==> src/rtl/data_sram_bridge_pkg.sv <==
// Shared encodings for the data-side SRAM bridge: access sizes and FSM states.
package data_sram_bridge_pkg;

  localparam logic [1:0] SIZE_B = 2'b00;
  localparam logic [1:0] SIZE_H = 2'b01;
  localparam logic [1:0] SIZE_W = 2'b10;

  typedef enum logic [1:0] {
    IDLE   = 2'b00,
    ACCESS = 2'b01,
    RESP   = 2'b10
  } state_t;

endpackage

==> src/rtl/data_sram_bridge_if.sv <==
// Request/response bus between the mem stage (master) and the data SRAM bridge (slave).
interface data_sram_bridge_if;
  logic        data_req;
  logic        data_wr;
  logic [1:0]  data_size;
  logic [31:0] data_addr;
  logic [31:0] data_wdata;
  logic        data_addr_ok;
  logic        data_data_ok;
  logic [31:0] data_rdata;
  logic        addr_err;

  modport master (
    output data_req, data_wr, data_size, data_addr, data_wdata,
    input  data_addr_ok, data_data_ok, data_rdata, addr_err
  );

  modport slave (
    input  data_req, data_wr, data_size, data_addr, data_wdata,
    output data_addr_ok, data_data_ok, data_rdata, addr_err
  );
endinterface

==> src/rtl/data_sram_bridge_mask.sv <==
// Combinational byte-lane mask and alignment check from access size and addr[1:0].
module byte_mask_gen
  import data_sram_bridge_pkg::*;
(
  input  logic [1:0] size,
  input  logic [1:0] addr_lo,
  output logic [3:0] mask,
  output logic       misaligned
);

  always_comb begin
    mask       = 4'b1111;
    misaligned = 1'b0;
    case (size)
      SIZE_B: mask = 4'b0001 << addr_lo;
      SIZE_H: begin
        mask       = addr_lo[1] ? 4'b1100 : 4'b0011;
        misaligned = addr_lo[0];
      end
      // word and the reserved encoding both take the full-word path
      default: begin
        mask       = 4'b1111;
        misaligned = (addr_lo != 2'b00);
      end
    endcase
  end

endmodule

==> src/rtl/data_sram_bridge.sv <==
// Data-side bridge from the mem stage handshake bus to a single-port synchronous SRAM.
module data_sram_bridge
  import data_sram_bridge_pkg::*;
#(
  parameter int unsigned WAIT_STATES = 1
) (
  input  logic                clk,
  input  logic                rst,
  data_sram_bridge_if.slave   bus,
  output logic                sram_en,
  output logic [3:0]          sram_we,
  output logic [29:0]         sram_addr,
  output logic [31:0]         sram_wdata,
  input  logic [31:0]         sram_rdata
);

  state_t      state_q, state_d;
  logic [2:0]  wait_cnt_q;
  logic [29:0] addr_q;
  logic [31:0] wdata_q;
  logic [31:0] rdata_q;
  logic [3:0]  mask_q;
  logic        wr_q;
  logic        mis_q;
  logic [3:0]  mask_c;
  logic        mis_c;
  logic        accept;

  byte_mask_gen u_mask (
    .size       (bus.data_size),
    .addr_lo    (bus.data_addr[1:0]),
    .mask       (mask_c),
    .misaligned (mis_c)
  );

  // gated by rst so the combinational handshake is quiet while reset is held
  assign accept = rst && bus.data_req && (state_q == IDLE || state_q == RESP);

  always_ff @(posedge clk or negedge rst) begin
    if (!rst) begin
      state_q    <= IDLE;
      wait_cnt_q <= '0;
      addr_q     <= '0;
      wdata_q    <= '0;
      rdata_q    <= '0;
      mask_q     <= '0;
      wr_q       <= 1'b0;
      mis_q      <= 1'b0;
    end else begin
      state_q <= state_d;
      if (accept) begin
        wait_cnt_q <= 3'(WAIT_STATES);
        addr_q     <= bus.data_addr[31:2];
        wdata_q    <= bus.data_wdata;
        mask_q     <= mask_c;
        wr_q       <= bus.data_wr;
        mis_q      <= mis_c;
      end else if (state_q == ACCESS) begin
        if (wait_cnt_q != '0) begin
          wait_cnt_q <= wait_cnt_q - 3'd1;
        end else begin
          rdata_q <= (wr_q || mis_q) ? '0 : sram_rdata;
        end
      end
    end
  end

  always_comb begin
    state_d          = state_q;
    sram_en          = 1'b0;
    sram_we          = '0;
    bus.data_data_ok = 1'b0;
    bus.addr_err     = 1'b0;
    case (state_q)
      IDLE: begin
        if (accept) state_d = ACCESS;
      end
      ACCESS: begin
        sram_en = !mis_q;
        sram_we = (wr_q && !mis_q) ? mask_q : 4'b0000;
        if (wait_cnt_q == '0) state_d = RESP;
      end
      RESP: begin
        bus.data_data_ok = 1'b1;
        bus.addr_err     = mis_q;
        state_d          = accept ? ACCESS : IDLE;
      end
      default: state_d = IDLE;
    endcase
  end

  assign bus.data_addr_ok = accept;
  assign bus.data_rdata   = rdata_q;
  assign sram_addr        = addr_q;
  assign sram_wdata       = wdata_q;

endmodule

==> src/flat_wrapper.sv <==
// flat-port wrapper written by rule: the top's interface ports become plain ports
module data_sram_bridge_flat import data_sram_bridge_pkg::*;
#(
  parameter int unsigned WAIT_STATES = 1
)
  (clk, rst, sram_en, sram_we, sram_addr, sram_wdata, sram_rdata, bus_data_req, bus_data_wr, bus_data_size, bus_data_addr, bus_data_wdata, bus_data_addr_ok, bus_data_data_ok, bus_data_rdata, bus_addr_err);
  data_sram_bridge_if bus_i ();
  input  logic clk;
  input  logic rst;
  output logic sram_en;
  output logic [3:0] sram_we;
  output logic [29:0] sram_addr;
  output logic [31:0] sram_wdata;
  input  logic [31:0] sram_rdata;
  input wire logic [$bits(bus_i.data_req)-1:0] bus_data_req;
  input wire logic [$bits(bus_i.data_wr)-1:0] bus_data_wr;
  input wire logic [$bits(bus_i.data_size)-1:0] bus_data_size;
  input wire logic [$bits(bus_i.data_addr)-1:0] bus_data_addr;
  input wire logic [$bits(bus_i.data_wdata)-1:0] bus_data_wdata;
  output wire logic [$bits(bus_i.data_addr_ok)-1:0] bus_data_addr_ok;
  output wire logic [$bits(bus_i.data_data_ok)-1:0] bus_data_data_ok;
  output wire logic [$bits(bus_i.data_rdata)-1:0] bus_data_rdata;
  output wire logic [$bits(bus_i.addr_err)-1:0] bus_addr_err;
  assign bus_i.data_req = bus_data_req;
  assign bus_i.data_wr = bus_data_wr;
  assign bus_i.data_size = bus_data_size;
  assign bus_i.data_addr = bus_data_addr;
  assign bus_i.data_wdata = bus_data_wdata;
  assign bus_data_addr_ok = bus_i.data_addr_ok;
  assign bus_data_data_ok = bus_i.data_data_ok;
  assign bus_data_rdata = bus_i.data_rdata;
  assign bus_addr_err = bus_i.addr_err;
  data_sram_bridge #(.WAIT_STATES(WAIT_STATES)) u_core (.clk(clk), .rst(rst), .bus(bus_i), .sram_en(sram_en), .sram_we(sram_we), .sram_addr(sram_addr), .sram_wdata(sram_wdata), .sram_rdata(sram_rdata));
endmodule
==> config.mk <==
export PLATFORM = asap7
export DESIGN_NAME = data_sram_bridge_flat
export DESIGN_NICKNAME = d
export VERILOG_FILES = /design/src/rtl/data_sram_bridge_pkg.sv /design/src/rtl/data_sram_bridge_if.sv /design/src/rtl/data_sram_bridge_mask.sv /design/src/rtl/data_sram_bridge.sv /design/src/flat_wrapper.sv
export SDC_FILE = /design/constraint.sdc
export NUM_CORES = 1
export LEC_CHECK = 0
export ABC_AREA = 1
export BUFFER_PORTS_ARGS = -buffer_cell BUFx4_ASAP7_75t_R
export CAP_MARGIN = 30
export CORE_UTILIZATION = 35
export CORNER = BC
export CTS_CLUSTER_SIZE = 25
export DETAILED_ROUTE_END_ITERATION = 12
export PLACE_DENSITY_LB_ADDON = 0.1
export SYNTH_ARGS = -nofsm -noshare
export SYNTH_HDL_FRONTEND = slang
export SYNTH_SLANG_ARGS = --single-unit
==> constraint.sdc <==
# times in ps, capacitances in fF
create_clock -name clk -period 200 [get_ports clk]
set_clock_uncertainty 15 [all_clocks]
set_input_delay 40 -clock clk [delete_from_list [all_inputs] [get_ports clk]]
set_output_delay 40 -clock clk [all_outputs]
set_load 5 [all_outputs]
; ---- Yosys cells after proc, flatten, opt, wreduce, memory -nomap -nowiden
; Index checks and enable logic that the tools add are counted.
[op_classes]
eq_ne = 5
shift = 1
n_reduce_logical = 16
muxes = 16
bitwise = 2
add_sub_neg = 1
[op_table]
columns = op, count
row1 = $mux 32, 1
row2 = $mux 4, 3
row3 = $mux 3, 3
row4 = $pmux 4 s2, 1
row5 = $pmux 2 s3, 1
row6 = $reduce_bool 2->1, 3
row7 = $eq 2x1->1 const B, 2
row8 = $logic_not 2->1, 2
row9 = $mux 1, 4
row10 = $mux 2, 2
row11 = $reduce_and 2->1, 2
row12 = $shl 1x2->4 const A, 1
row13 = $logic_and 1x1->1, 3
row14 = $logic_not 3->1, 1
row15 = $reduce_and 3->1, 1
row16 = $reduce_bool 3->1, 1
row17 = $sub 3x1->3 const B, 1
row18 = $eq 2x2->1 const B, 1
row19 = $logic_or 1x1->1, 2
row20 = $ne 2x1->1 const B, 1
row21 = $ne 2x2->1 const B, 1
row22 = $not 1->1, 2
row23 = $pmux 1 s2, 1
row24 = $logic_not 1->1, 1
[totals]
regBits = 105
out_inout_bits = 102
word_cells = 49
in_bits = 102

; ---- Depth between registers and ports, before layout
; Gate-level depths: netlist of the first run.
[logic_depth]
word_depth = 5
depth_mapped = 6
mapped_depth_nobuf = 5

; ---- Modules after synthesis
; Synthesis of the first run repeated with hierarchy kept, for this count alone.
[hier_totals]
cells_unflattened = 512
area_unflattened_um2 = 78.368
[modules_own_cells]
columns = module, n_inst, cells_each, area_each_um2, seq_area_each_um2
row1 = data_sram_bridge, 1, 499, 77.114, 39.803
row2 = byte_mask_gen, 1, 13, 1.254, 0.000

; ---- Least setup slack after synthesis of the first run
; Ideal clock, no wire load.
[synth_path]
path_kind = register to output
start = register u_core.state_q[0]
end = output port bus_data_addr_ok
setup_slack_ps = 17.8
path_stages_with_launch = 5
arrival_ps = 127.2
required_ps = 145.0
path_buffers = 2
path_cell_list = DFFASRHQNx1 INVx2 NOR2x2 BUFx6f BUFx4f
[synth_via]
elab_chain_cells = 3
elab_cells_between_ends = 4
cone_classes = 1 x eq/ne / 3 x reduce/logical
[synth_rtl]
columns = item, line_no
row1 = start: declaration, data_sram_bridge.sv:17  ; state_t state_q, state_d;
row2 = start signal: assignment, data_sram_bridge.sv:50  ; state_q <= state_d;
row3 = $eq 2x2->1 / $logic_not 2->1 (equally long branches), data_sram_bridge.sv:37  ; assign accept = rst && bus.data_req && (state_q == IDLE || state_q == RESP);
row4 = $logic_or 1x1->1 (*), data_sram_bridge.sv:37
row5 = $logic_and 1x1->1 (*), data_sram_bridge.sv:37
row6 = end: declaration, flat_wrapper.sv:20  ; output wire logic [$bits(bus_i.data_addr_ok)-1:0] bus_data_addr_ok;
; Mark *: on every way between the ends. The rest lies on a longest branch, timed or not.

; ---- Worst setup path in the final report of the first run
[layout_path]
start = register u_core.state_q[0]
end = output port sram_we[1]
[layout_via]
elab_chain_cells = 2
[layout_rtl]
columns = item, line_no
row1 = $eq 2x1->1, data_sram_bridge.sv:74  ; case (state_q)
row2 = $mux 4, data_sram_bridge.sv:74
row3 = end: declaration, flat_wrapper.sv:11  ; output logic [3:0] sram_we;
; Every way passes these cells.

==> results of run 1 <==
-- worst min-delay path: stages --
cell	delay, ps
BUFx2	10
BUFx4	18
BUFx6f	27
-- final timing paths --
kind	depth (start not counted)	slack, ps	endpoint
min in group clk	4	4	u_core.wr_q
max in group asynchronous	3	99	u_core.bus.data_rdata[12]
setup reg to reg	7	4	u_core.sram_addr[5]
hold reg to reg	1	23	u_core.sram_wdata[14]
hold / removal	3	1	u_core.sram_addr[21]
setup / recovery	3	-17	sram_we[1]
-- metrics by stage --
stage | std cells | setup slack [ps] | power, mW | instance area, um^2 | TNS, ps
2_1_floorplan | 616 | 17.8 | 2.95 | 83.4 | 0
3_3_place_gp | 933 | 13.2 | 3.75 | 107 | 0
3_5_place_dp | 933 | 11.0 | 3.77 | 107 | 0
4_1_cts | 1068 | -20.7 | 4.33 | 119 | -134
5_1_grt | 1093 | -25.1 | 4.48 | 121 | -169
6_report | 1093 | -17.5 | 4.32 | 121 | -112
-- sequential cells by signal, summed over array words and instances, names as in the netlist --
name,cells
u_core.bus.data_rdata,32
u_core.mask_q,4
u_core.mis_q,1
u_core.sram_addr,30
u_core.sram_wdata,32
u_core.state_q,2
u_core.wait_cnt_q,3
u_core.wr_q,1
-- layout by cell type (no fill, tap or decap) --
cell / n
AND3x1: 7
BUFx4f: 3
BUFx4: 204
INVx5: 2
BUFx12f: 4
OA21x2: 3
BUFx16f: 1
NOR2x2: 3
NAND2x2: 52
INVx1: 106
BUFx2: 137
INVx2: 3
BUFx3: 17
BUFx8: 3
INVx4: 1
DFFASRHQNx1: 105
NOR2x1: 9
TIEHIx1: 105
AO21x1: 1
NAND3x1: 1
NAND2x1: 51
INVx3: 2
OAI21x1: 131
AOI21x1: 7
BUFx12: 1
AND2x2: 3
BUFx6f: 21
-- what timing repair did --
item | 4_1_cts | 5_1_grt
hold endpoints to repair | 98 | 26
setup endpoints to repair | 8 | 52
hold buffers | 112 | 24
gates cloned | 0 | 1
resized for setup | 22 | 17
setup buffers | 7 | 0
pin swaps | 8 | 2
-- routing by layer --
metal,up-vias,GRT usage,wire length (um)
M7,-,0,0
M6,0,0,0
M5,0,0.0283,97
M4,112,0.0308,162
M3,322,0.146,850
M2,3193,0.178,700
M1,2377,-,-
-- power breakdown --
part / leakage [nW] / internal, mW / switching (mW)
clock network: 1.46 / 0.203 / 0.267
registers: 11.8 / 1.17 / 0.195
logic: 50.8 / 1.02 / 1.46
total: 64.1 / 2.40 / 1.92
-- layout make-up --
class,count,area share
Clock buffer,13,0.0130
Clock inverter,3,0.00216
Inverter,111,0.0410
Multi-Input combinational cell,268,0.253
Sequential cell,105,0.328
Tap cell,110,0.0264
Tie cell,105,0.0378
Timing Repair Buffer,378,0.298
-- cell usage after synthesis, drive strengths merged --
master / n / share of area
NAND3: 1 / 0.0020
NOR2: 12 / 0.015
NAND2: 103 / 0.15
INV: 111 / 0.063
AND2: 3 / 0.0033
OA21: 3 / 0.0039
DFFASRHQN: 105 / 0.50
BUF: 27 / 0.043
TIEHI: 1 / 0.00055
AOI21: 7 / 0.010
AO21: 1 / 0.0011
AND3: 7 / 0.0078
OAI21: 131 / 0.19
-- logic make-up after synthesis --
kind of cell           synth area share
AO/OA/AOI/OAI                     0.209
buffers and inverters             0.106
AND/OR/NAND/NOR                   0.180
flip-flops                        0.505
other                          0.000555
==> summary.md, run 1 <==
| Metric | Value |
|---|---|
| WHS | `around 1.4 ps` |
| Via-to-Cell Ratio | `5.49` |
| F_max | `~4600 MHz` |
| Share of cells above drive strength 1 | `0.468` |
| Number of max-cap violations | `0` |
| Crit-path max FO | `5` |
| CORE AREA | `around 220 um^2` |
| Worst-Margin Slew | `roughly 200 ps` |
| # diodes | `0` |
| Critical path origin | `u_core.state_q[0]` |
| CP Buf/Inv Count | `1` |
| Mapped cell area | `between 70 and 80 um^2` |
| Fin nets | `between 1000 and 1500` |
| FF-to-FF Start | `u_core.state_q[0]` |
| WP data required | `between 100 and 150 ps` |
| PnR worst setup slack | `-17.5 ps` |
| Count of input and output buffers | `just over 200` |
| Final Max Tran Viols | `0` |
| First-pass DRT Iterations | `2` |
| Placer Congestion | `about 0.54` |
| Period utilization | `1.09` |
| CP delay by family, top | `flip-flops` |
| I/O pins | `slightly above 200` |
| Startpoint types | `register` |
| Setup CP Type | `register to output port` |
| Post-DR wirelength/cell | `1.66 um` |
| CTS buffer count | `9` |
| Vias in the first global route | `between 6000 and 7000` |
| CTS Buffer Depth | `2` |
| Worst Path Arrival | `around 160 ps` |
| Register area share after synthesis | `0.505` |
| Relative slew slack | `0.358` |
| Antenna Nets Post-Route | `0` |
| Clock sink total | `~110` |
| CP max-delay cell | `DFFASRHQNx1` |
| Root buf cell | `BUFx4` |
| Drc violations | `0` |
| Area growth from synthesis to layout | `54.0%` |
| Min Clock Period, post-route | `around 220 ps` |
| Leak | `64.1 nW` |
| RSZ-0062 raised after global routing | `yes` |
| Worst-path cell chain | `NOR2x2 -> AND3x1 -> BUFx6f` |
| Total die area | `between 200 and 300 um^2` |
| Largest net degree at the start of global routing | `106` |
| Total track usage | `0.0776` |
| Mean Syn Cell Area | `roughly 0.15 um^2` |
| Max incr delay on CP | `around 56 ps` |
| Outcome | `complete, but fails checks` |
| Starting density of the core | `0.355` |
| Worst hold path type | `input port to asynchronous set/reset pin` |
| Failing checks | `negative setup slack` |
| Final hold vios | `0` |
| Total number of H-tree levels | `3` |
| Crit end category | `output port` |
| 1st-iter DRT viols | `between 80 and 90` |
| Width of the die | `between 15 and 20 um` |
| Register Area | `39.8 um^2` |
| Clock transition at path regs | `approximately 23 ps` |
| Die Y | `roughly 17 um` |
| Post-DP HPWL | `between 1000 and 1500 um` |
| Multi-input gate area | `a little over 30 um^2` |
| Number of core rows | `55` |
| Worst skew pair latency | `about 49 ps` |
| Final Routed Wirelength | `roughly 1800 um` |
| Final core occ | `0.547` |
| Pwr Density | `35600 mW/mm^2` |
| First-pass GRT wire length | `2880 um` |
| DR vias | `roughly 6000` |
| Seq cells post-synth | `105` |
| Synth Warn # | `1` |
| Synthesized instance count | `512` |
| Total congestion overflow | `0` |
| Post-synthesis cell type count | `22` |
| Worst VDD drop | `a little under 8000 uV` |
| Final setup violation count | `8` |
| TritonCTS clock tree | `done` |
| Number of fill cells | `around 1100` |
Power figures use the tool's default switching activity.
==> run 2: changes to the inputs <==
--- a/config.mk
+++ b/config.mk
@@ -12,7 +12,9 @@
 export CORNER = BC
 export CTS_CLUSTER_SIZE = 25
 export DETAILED_ROUTE_END_ITERATION = 12
+export MAX_ROUTING_LAYER = M5
 export PLACE_DENSITY_LB_ADDON = 0.1
+export SETUP_SLACK_MARGIN = 50.0
 export SYNTH_ARGS = -nofsm -noshare
 export SYNTH_HDL_FRONTEND = slang
 export SYNTH_SLANG_ARGS = --single-unit
==> summary.md, run 2 (synthesis gave the netlist of run 1 again) <==
| Metric | Value |
|---|---|
| Post-DR wirelength/cell | `1.66 um (about the same)` |
| Worst hold path type | `input port to asynchronous set/reset pin (unchanged)` |
| Crit-path max FO | `4 (was 5)` |
| Sw power | `2.26 mW (was 1.92 mW)` |
| Final Routed Wirelength | `2070 um (was 1810 um)` |
| Worst Reg-to-Reg Cells | `9 (was 7)` |
| Outcome | `complete, but fails checks (unchanged)` |
| Period utilization | `1.11 (was 1.09)` |
| First-pass GRT wire length | `3290 um (was 2880 um)` |
| TritonCTS clock tree | `done (unchanged)` |
| First-pass DRT Iterations | `3 (was 2)` |
| Final cell count without fillers | `1247 (was 1093)` |
| Startpoint types | `register (unchanged)` |
| Pwr Density | `37400 mW/mm^2 (was 35600 mW/mm^2)` |
| Most frequent cells in the layout | `BUFx2 (159), OAI21x1 (131), BUFx3 (119) (was BUFx4 (204), BUFx2 (137), OAI21x1 (131))` |
| RSZ-0062 raised after global routing | `yes (unchanged)` |
| Vias in the first global route | `7017 (was 6087)` |
| DR vias | `6764 (was 6004)` |
| Final hold vios | `0 (unchanged)` |
| Area growth from synthesis to layout | `84.7% (was 54.0%)` |
| Share of cells above drive strength 1 | `0.580 (was 0.468)` |
| Root buf cell | `BUFx4 (unchanged)` |
| CTS Buffer Depth | `2 (unchanged)` |
| End point of the critical path | `sram_we[3] (was sram_we[1])` |
| Part of the power in combinational logic | `0.669 (was 0.575)` |
| Final Max Tran Viols | `0 (unchanged)` |
| Int Power | `3.18 mW (was 2.40 mW)` |
| Worst-Margin Slew | `199 ps (was 205 ps)` |
| Overall power | `5.44 mW (was 4.32 mW)` |
| Worst Path Arrival | `167 ps (was 162 ps)` |
| Total number of H-tree levels | `3 (unchanged)` |
| Clock transition at path regs | `24 ps (was 23 ps)` |
| Number of max-cap violations | `0 (unchanged)` |
| I/O pins | `204 (unchanged)` |
| Worst VDD drop | `11200 uV (was 7900 uV)` |
| Starting density of the core | `0.355 (unchanged)` |
| Commonest non-fill, non-tap cell in the layout | `BUFx2 (was BUFx4)` |
| Post-DP HPWL | `1330 um (was 1360 um)` |
| Placer Congestion | `0.568 (was 0.539)` |
| Setup CP Type | `register to output port (unchanged)` |
| Count of input and output buffers | `203 (unchanged)` |
| 1st-iter DRT viols | `72 (was 85)` |
| Final setup violation count | `16 (was 8)` |
| Clk pwr share | `0.080 (was 0.109)` |
| Via-to-Cell Ratio | `5.42 (was 5.49)` |
| FF-to-FF Start | `u_core.state_q[0] (unchanged)` |
| Drc violations | `0 (unchanged)` |
| CORE AREA | `222 um^2 (unchanged)` |
| Fin area | `146 um^2 (was 121 um^2)` |
| Number of core rows | `55 (unchanged)` |
| Reg-to-reg endpoint | `u_core.sram_addr[25] (was u_core.sram_addr[5])` |
| Flop pwr share | `0.251 (was 0.317)` |
| Width of the die | `17.0 um (unchanged)` |
| Pre-CTS WS | `12.1 ps (was 11.0 ps)` |
| Dpl cell area | `107 um^2 (about the same)` |
| PnR worst setup slack | `-21.8 ps (was -17.5 ps)` |
| F_max | `4510 MHz (was 4600 MHz)` |
| Fin nets | `1234 (was 1080)` |
| Fin Setup TNS | `-146 ps (was -112 ps)` |
| Sw frac | `0.415 (was 0.445)` |
| Number of fill cells | `1074 (was 1134)` |
| Critical path origin | `u_core.mis_q (was u_core.state_q[0])` |
| Die Y | `17.0 um (unchanged)` |
| WHS | `2.23 ps (was 1.40 ps)` |
| Leak | `89.6 nW (was 64.1 nW)` |
| Placed Instances | `927 (was 933)` |
| Final core occ | `0.656 (was 0.547)` |
| Largest net degree at the start of global routing | `106 (unchanged)` |
| Crit end category | `output port (unchanged)` |
| CTS buffer count | `9 (unchanged)` |
| Relative slew slack | `0.378 (was 0.358)` |
| Antenna Nets Post-Route | `0 (unchanged)` |
| Min Clock Period, post-route | `222 ps (was 217 ps)` |
| Worst skew pair latency | `49 ps (about the same)` |
| Failing checks | `negative setup slack (unchanged)` |
| Clock sink total | `105 (unchanged)` |
| Total congestion overflow | `0 (unchanged)` |
| WP data required | `145 ps (about the same)` |
| Total die area | `289 um^2 (unchanged)` |
| Total track usage | `0.115 (was 0.0776)` |
| R2R Setup Slk | `-4 ps (was 4 ps)` |
| # diodes | `0 (unchanged)` |
## run 2: cell count changes in the layout (fill, tap and decap cells not counted), moves of 4 or more
| cell | delta |
|---|---|
| AND3x1 | -4 |
| AND3x4 | +4 |
| BUFx12f | +28 |
| BUFx2 | +22 |
| BUFx3 | +102 |
| BUFx4 | -94 |
| BUFx6f | +97 |
| INVx1 | -23 |
| INVx2 | +23 |
| NAND2x1 | -13 |
| NAND2x2 | +13 |
| NOR2x1 | -5 |
| NOR2x2 | +5 |
## run 2: worst min path at each step
stage | startpoint | end | slack, ps
floorplan | rst | u_core.bus.data_rdata[0] | 8
global placement | u_core.sram_addr[16] | u_core.sram_addr[16] | 23
detailed placement | u_core.sram_wdata[9] | u_core.sram_wdata[9] | 23
CTS | bus_data_addr[8] | u_core.sram_addr[6] | 0.2
global route | sram_rdata[24] | u_core.bus.data_rdata[24] | 0.3
finish | rst | u_core.sram_addr[18] | 2
## run 2: layer usage
metal  vias up  routed length, um  track usage
M1        2684                  -            -
M2        3616                738        0.184
M3         337               1080        0.190
M4         127                145       0.0247
M5           0                102       0.0329
M6           0                  0            -
M7           -                  0            -
## run 2: what timing repair did
| item | CTS | global route |
|---|---|---|
| endpoints found under the setup margin | 207 | 207 |
| hold buffers | 152 | 6 |
| setup buffers | 95 | 33 |
| pin swaps | 59 | 47 |
| gates resized for setup | 347 | 14 |
| cloned | 17 | 1 |
| hold endpoints to repair | 98 | 6 |
## run 2: power groups by stage
| stage | Combinational, mW | Sequential [mW] | Clock (mW) |
|---|---|---|---|
| finish | 3.64 | 1.36 | 0.436 |
| global placement | 2.35 | 1.40 | 0 |
| CTS | 3.49 | 1.36 | 0.445 |
| global route | 3.77 | 1.38 | 0.466 |
| floorplan | 1.65 | 1.38 | 0 |
| detailed placement | 2.36 | 1.40 | 0 |
## run 2: cell type report
| type | instances | area [um^2] | share of cell area |
|---|---|---|---|
| clock buffers | 11 | 1.17 | 0.00801 |
| clock inverters | 5 | 0.656 | 0.00450 |
| inverters | 111 | 5.41 | 0.0371 |
| multi-input cells | 268 | 32.4 | 0.223 |
| flip-flops and latches | 105 | 39.8 | 0.273 |
| well taps | 110 | 3.21 | 0.0220 |
| tie cells | 105 | 4.59 | 0.0315 |
| repair buffers | 528 | 57.8 | 0.397 |
| repair inverters | 4 | 0.554 | 0.00380 |
## run 2: worst max-delay path, stage by stage, from the launching register on
cell         delay [ps]
DFFASRHQNx1          48
INVx2                14
NOR2x2               14
AND3x4               25
BUFx6f               13
==> run 3: changes to the inputs <==
--- a/config.mk
+++ b/config.mk
@@ -15,6 +15,7 @@
 export MAX_ROUTING_LAYER = M5
 export PLACE_DENSITY_LB_ADDON = 0.1
 export SETUP_SLACK_MARGIN = 50.0
+export SKIP_CTS_REPAIR_TIMING = 1
 export SYNTH_ARGS = -nofsm -noshare
 export SYNTH_HDL_FRONTEND = slang
 export SYNTH_SLANG_ARGS = --single-unit
==> summary.md, run 3 (synthesis gave the netlist of run 1 again) <==
| Metric | Value |
|---|---|
| Outcome | `complete, but fails checks (unchanged)` |
| Failing checks | `negative hold slack, negative setup slack (was negative setup slack)` |
| Number of max-cap violations | `0 (unchanged)` |
| 1st-iter DRT viols | `113 (was 72)` |
| Worst-Margin Slew | `199 ps (about the same)` |
| Count of input and output buffers | `203 (unchanged)` |
| Starting density of the core | `0.355 (unchanged)` |
| Via-to-Cell Ratio | `5.45 (was 5.42)` |
| TritonCTS clock tree | `done (unchanged)` |
| Die Y | `17.0 um (unchanged)` |
| Commonest non-fill, non-tap cell in the layout | `BUFx2 (unchanged)` |
| Most frequent cells in the layout | `BUFx2 (150), OAI21x1 (131), BUFx6f (120) (was BUFx2 (159), OAI21x1 (131), BUFx3 (119))` |
| Worst skew pair latency | `49 ps (about the same)` |
| Startpoint types | `register (unchanged)` |
| Clock sink total | `105 (unchanged)` |
| Worst hold path type | `input port to asynchronous set/reset pin (unchanged)` |
| Final Routed Wirelength | `2010 um (was 2070 um)` |
| CP max-delay cell | `DFFASRHQNx1 (unchanged)` |
| Total number of H-tree levels | `3 (unchanged)` |
| # diodes | `0 (unchanged)` |
| Overall power | `5.25 mW (was 5.44 mW)` |
| Final hold vios | `8 (was 0)` |
| Worst VDD drop | `9810 uV (was 11200 uV)` |
| Total congestion overflow | `0 (unchanged)` |
| Width of the die | `17.0 um (unchanged)` |
| Area growth from synthesis to layout | `80.7% (was 84.7%)` |
| Crit end category | `output port (unchanged)` |
| CP Buf/Inv Count | `2 (unchanged)` |
| Root buf cell | `BUFx4 (unchanged)` |
| RSZ-0062 raised after global routing | `yes (unchanged)` |
| WHS | `-6.79 ps (was 2.23 ps)` |
| Placer Congestion | `0.568 (unchanged)` |
| Number of fill cells | `1088 (was 1074)` |
| Period utilization | `1.13 (was 1.11)` |
| Relative slew slack | `0.378 (about the same)` |
| Final Max Tran Viols | `0 (unchanged)` |
| Number of core rows | `55 (unchanged)` |
| PnR worst setup slack | `-26.6 ps (was -21.8 ps)` |
| Fin nets | `1200 (was 1234)` |
| Clock transition at path regs | `25 ps (was 24 ps)` |
| CTS buffer count | `9 (unchanged)` |
| Share of cells above drive strength 1 | `0.569 (was 0.580)` |
| F_max | `4410 MHz (was 4510 MHz)` |
| CP delay by family, top | `flip-flops (unchanged)` |
| Pwr Density | `36900 mW/mm^2 (was 37400 mW/mm^2)` |
| WP data required | `145 ps (about the same)` |
| Dpl cell area | `107 um^2 (unchanged)` |
| CTS Buffer Depth | `2 (unchanged)` |
| Worst-path cell chain | `INVx3 -> NOR2x2 -> AND3x4 -> BUFx6f (was INVx2 -> NOR2x2 -> AND3x4 -> BUFx6f)` |
| Vias in the first global route | `5691 (was 7017)` |
| I/O pins | `204 (unchanged)` |
| Post-DP HPWL | `1330 um (unchanged)` |
| Worst Path Arrival | `172 ps (was 167 ps)` |
| Total track usage | `0.0964 (was 0.115)` |
| Setup CP Type | `register to output port (unchanged)` |
| CORE AREA | `222 um^2 (unchanged)` |
| Largest net degree at the start of global routing | `106 (unchanged)` |
| Antenna Nets Post-Route | `0 (unchanged)` |
| Fin Setup TNS | `-178 ps (was -146 ps)` |
| Min Clock Period, post-route | `227 ps (was 222 ps)` |
| Total die area | `289 um^2 (unchanged)` |
| Drc violations | `0 (unchanged)` |
| First-pass GRT wire length | `2720 um (was 3290 um)` |
| Leak | `86.7 nW (was 89.6 nW)` |
| DR vias | `6609 (was 6764)` |
| Final setup violation count | `16 (unchanged)` |
| Fin area | `143 um^2 (was 146 um^2)` |
| Crit-path max FO | `6 (was 4)` |
| First-pass DRT Iterations | `2 (was 3)` |
| Post-DR wirelength/cell | `1.66 um (about the same)` |
| Max incr delay on CP | `54 ps (was 48 ps)` |
run 3: changes by cell type in the layout (fill, tap and decap cells not counted), moves of 2 or more:
cell / change
BUFx12f: -3
BUFx2: -9
BUFx3: -25
BUFx6f: +2
INVx1: -4
INVx2: +3
run 3: path summary, 6_finish.rpt:
kind	from	endpoint	slack, ps	depth (start not counted)
min	rst	u_core.sram_addr[15]	-7	2
max in group asynchronous	rst	u_core.bus.data_rdata[13]	107	2
min in group clk	bus_data_wr	u_core.wr_q	2	4
max reg2reg	u_core.state_q[0]	u_core.sram_wdata[4]	-5	8
max	u_core.state_q[1]	sram_we[0]	-27	4
min reg2reg	u_core.sram_wdata[2]	u_core.sram_wdata[2]	23	1
run 3: final cells by class:
class / count / area [um^2] / share of cell area
clock buffers: 11 / 1.17 / 0.00818
inverters: 111 / 5.51 / 0.0387
well taps: 110 / 3.21 / 0.0225
repair buffers: 494 / 54.6 / 0.383
tie cells: 105 / 4.59 / 0.0322
flip-flops and latches: 105 / 39.8 / 0.279
clock inverters: 5 / 0.656 / 0.00460
repair inverters: 4 / 0.627 / 0.00440
multi-input cells: 268 / 32.3 / 0.227
run 3: routing by layer:
metal / share of wire / wire length, um / vias up / global-route usage
M5: 0.047 / 95 / 0 / 0.0349
M1: - / - / 2616 / -
M7: 0 / 0 / - / -
M6: 0 / 0 / 0 / -
M4: 0.065 / 130 / 126 / 0.0275
M2: 0.36 / 732 / 3557 / 0.155
M3: 0.52 / 1050 / 310 / 0.147
run 3: report_power, final:
group          switching [mW]  internal (mW)
clock network           0.280          0.155
logic                    1.74           1.70
registers               0.201           1.17
run 3: worst reg2reg max path, stage by stage (launching register included):
cell and delay (ps):
DFFASRHQNx1 56, INVx2 19, NOR2x2 14, BUFx3 16
BUFx6f 12, BUFx12f 14, BUFx6f 19, BUFx12f 14
OAI21x1 12
run 3: metrics by stage:
step                worst slack (ps)  std cells  utilization
detailed placement              12.1        927        0.484
CTS                            -44.7        943        0.492
global placement                14.3        927        0.484
floorplan                       25.3        616            -
global route                   -34.1       1213        0.642
finish                         -26.6       1213        0.642
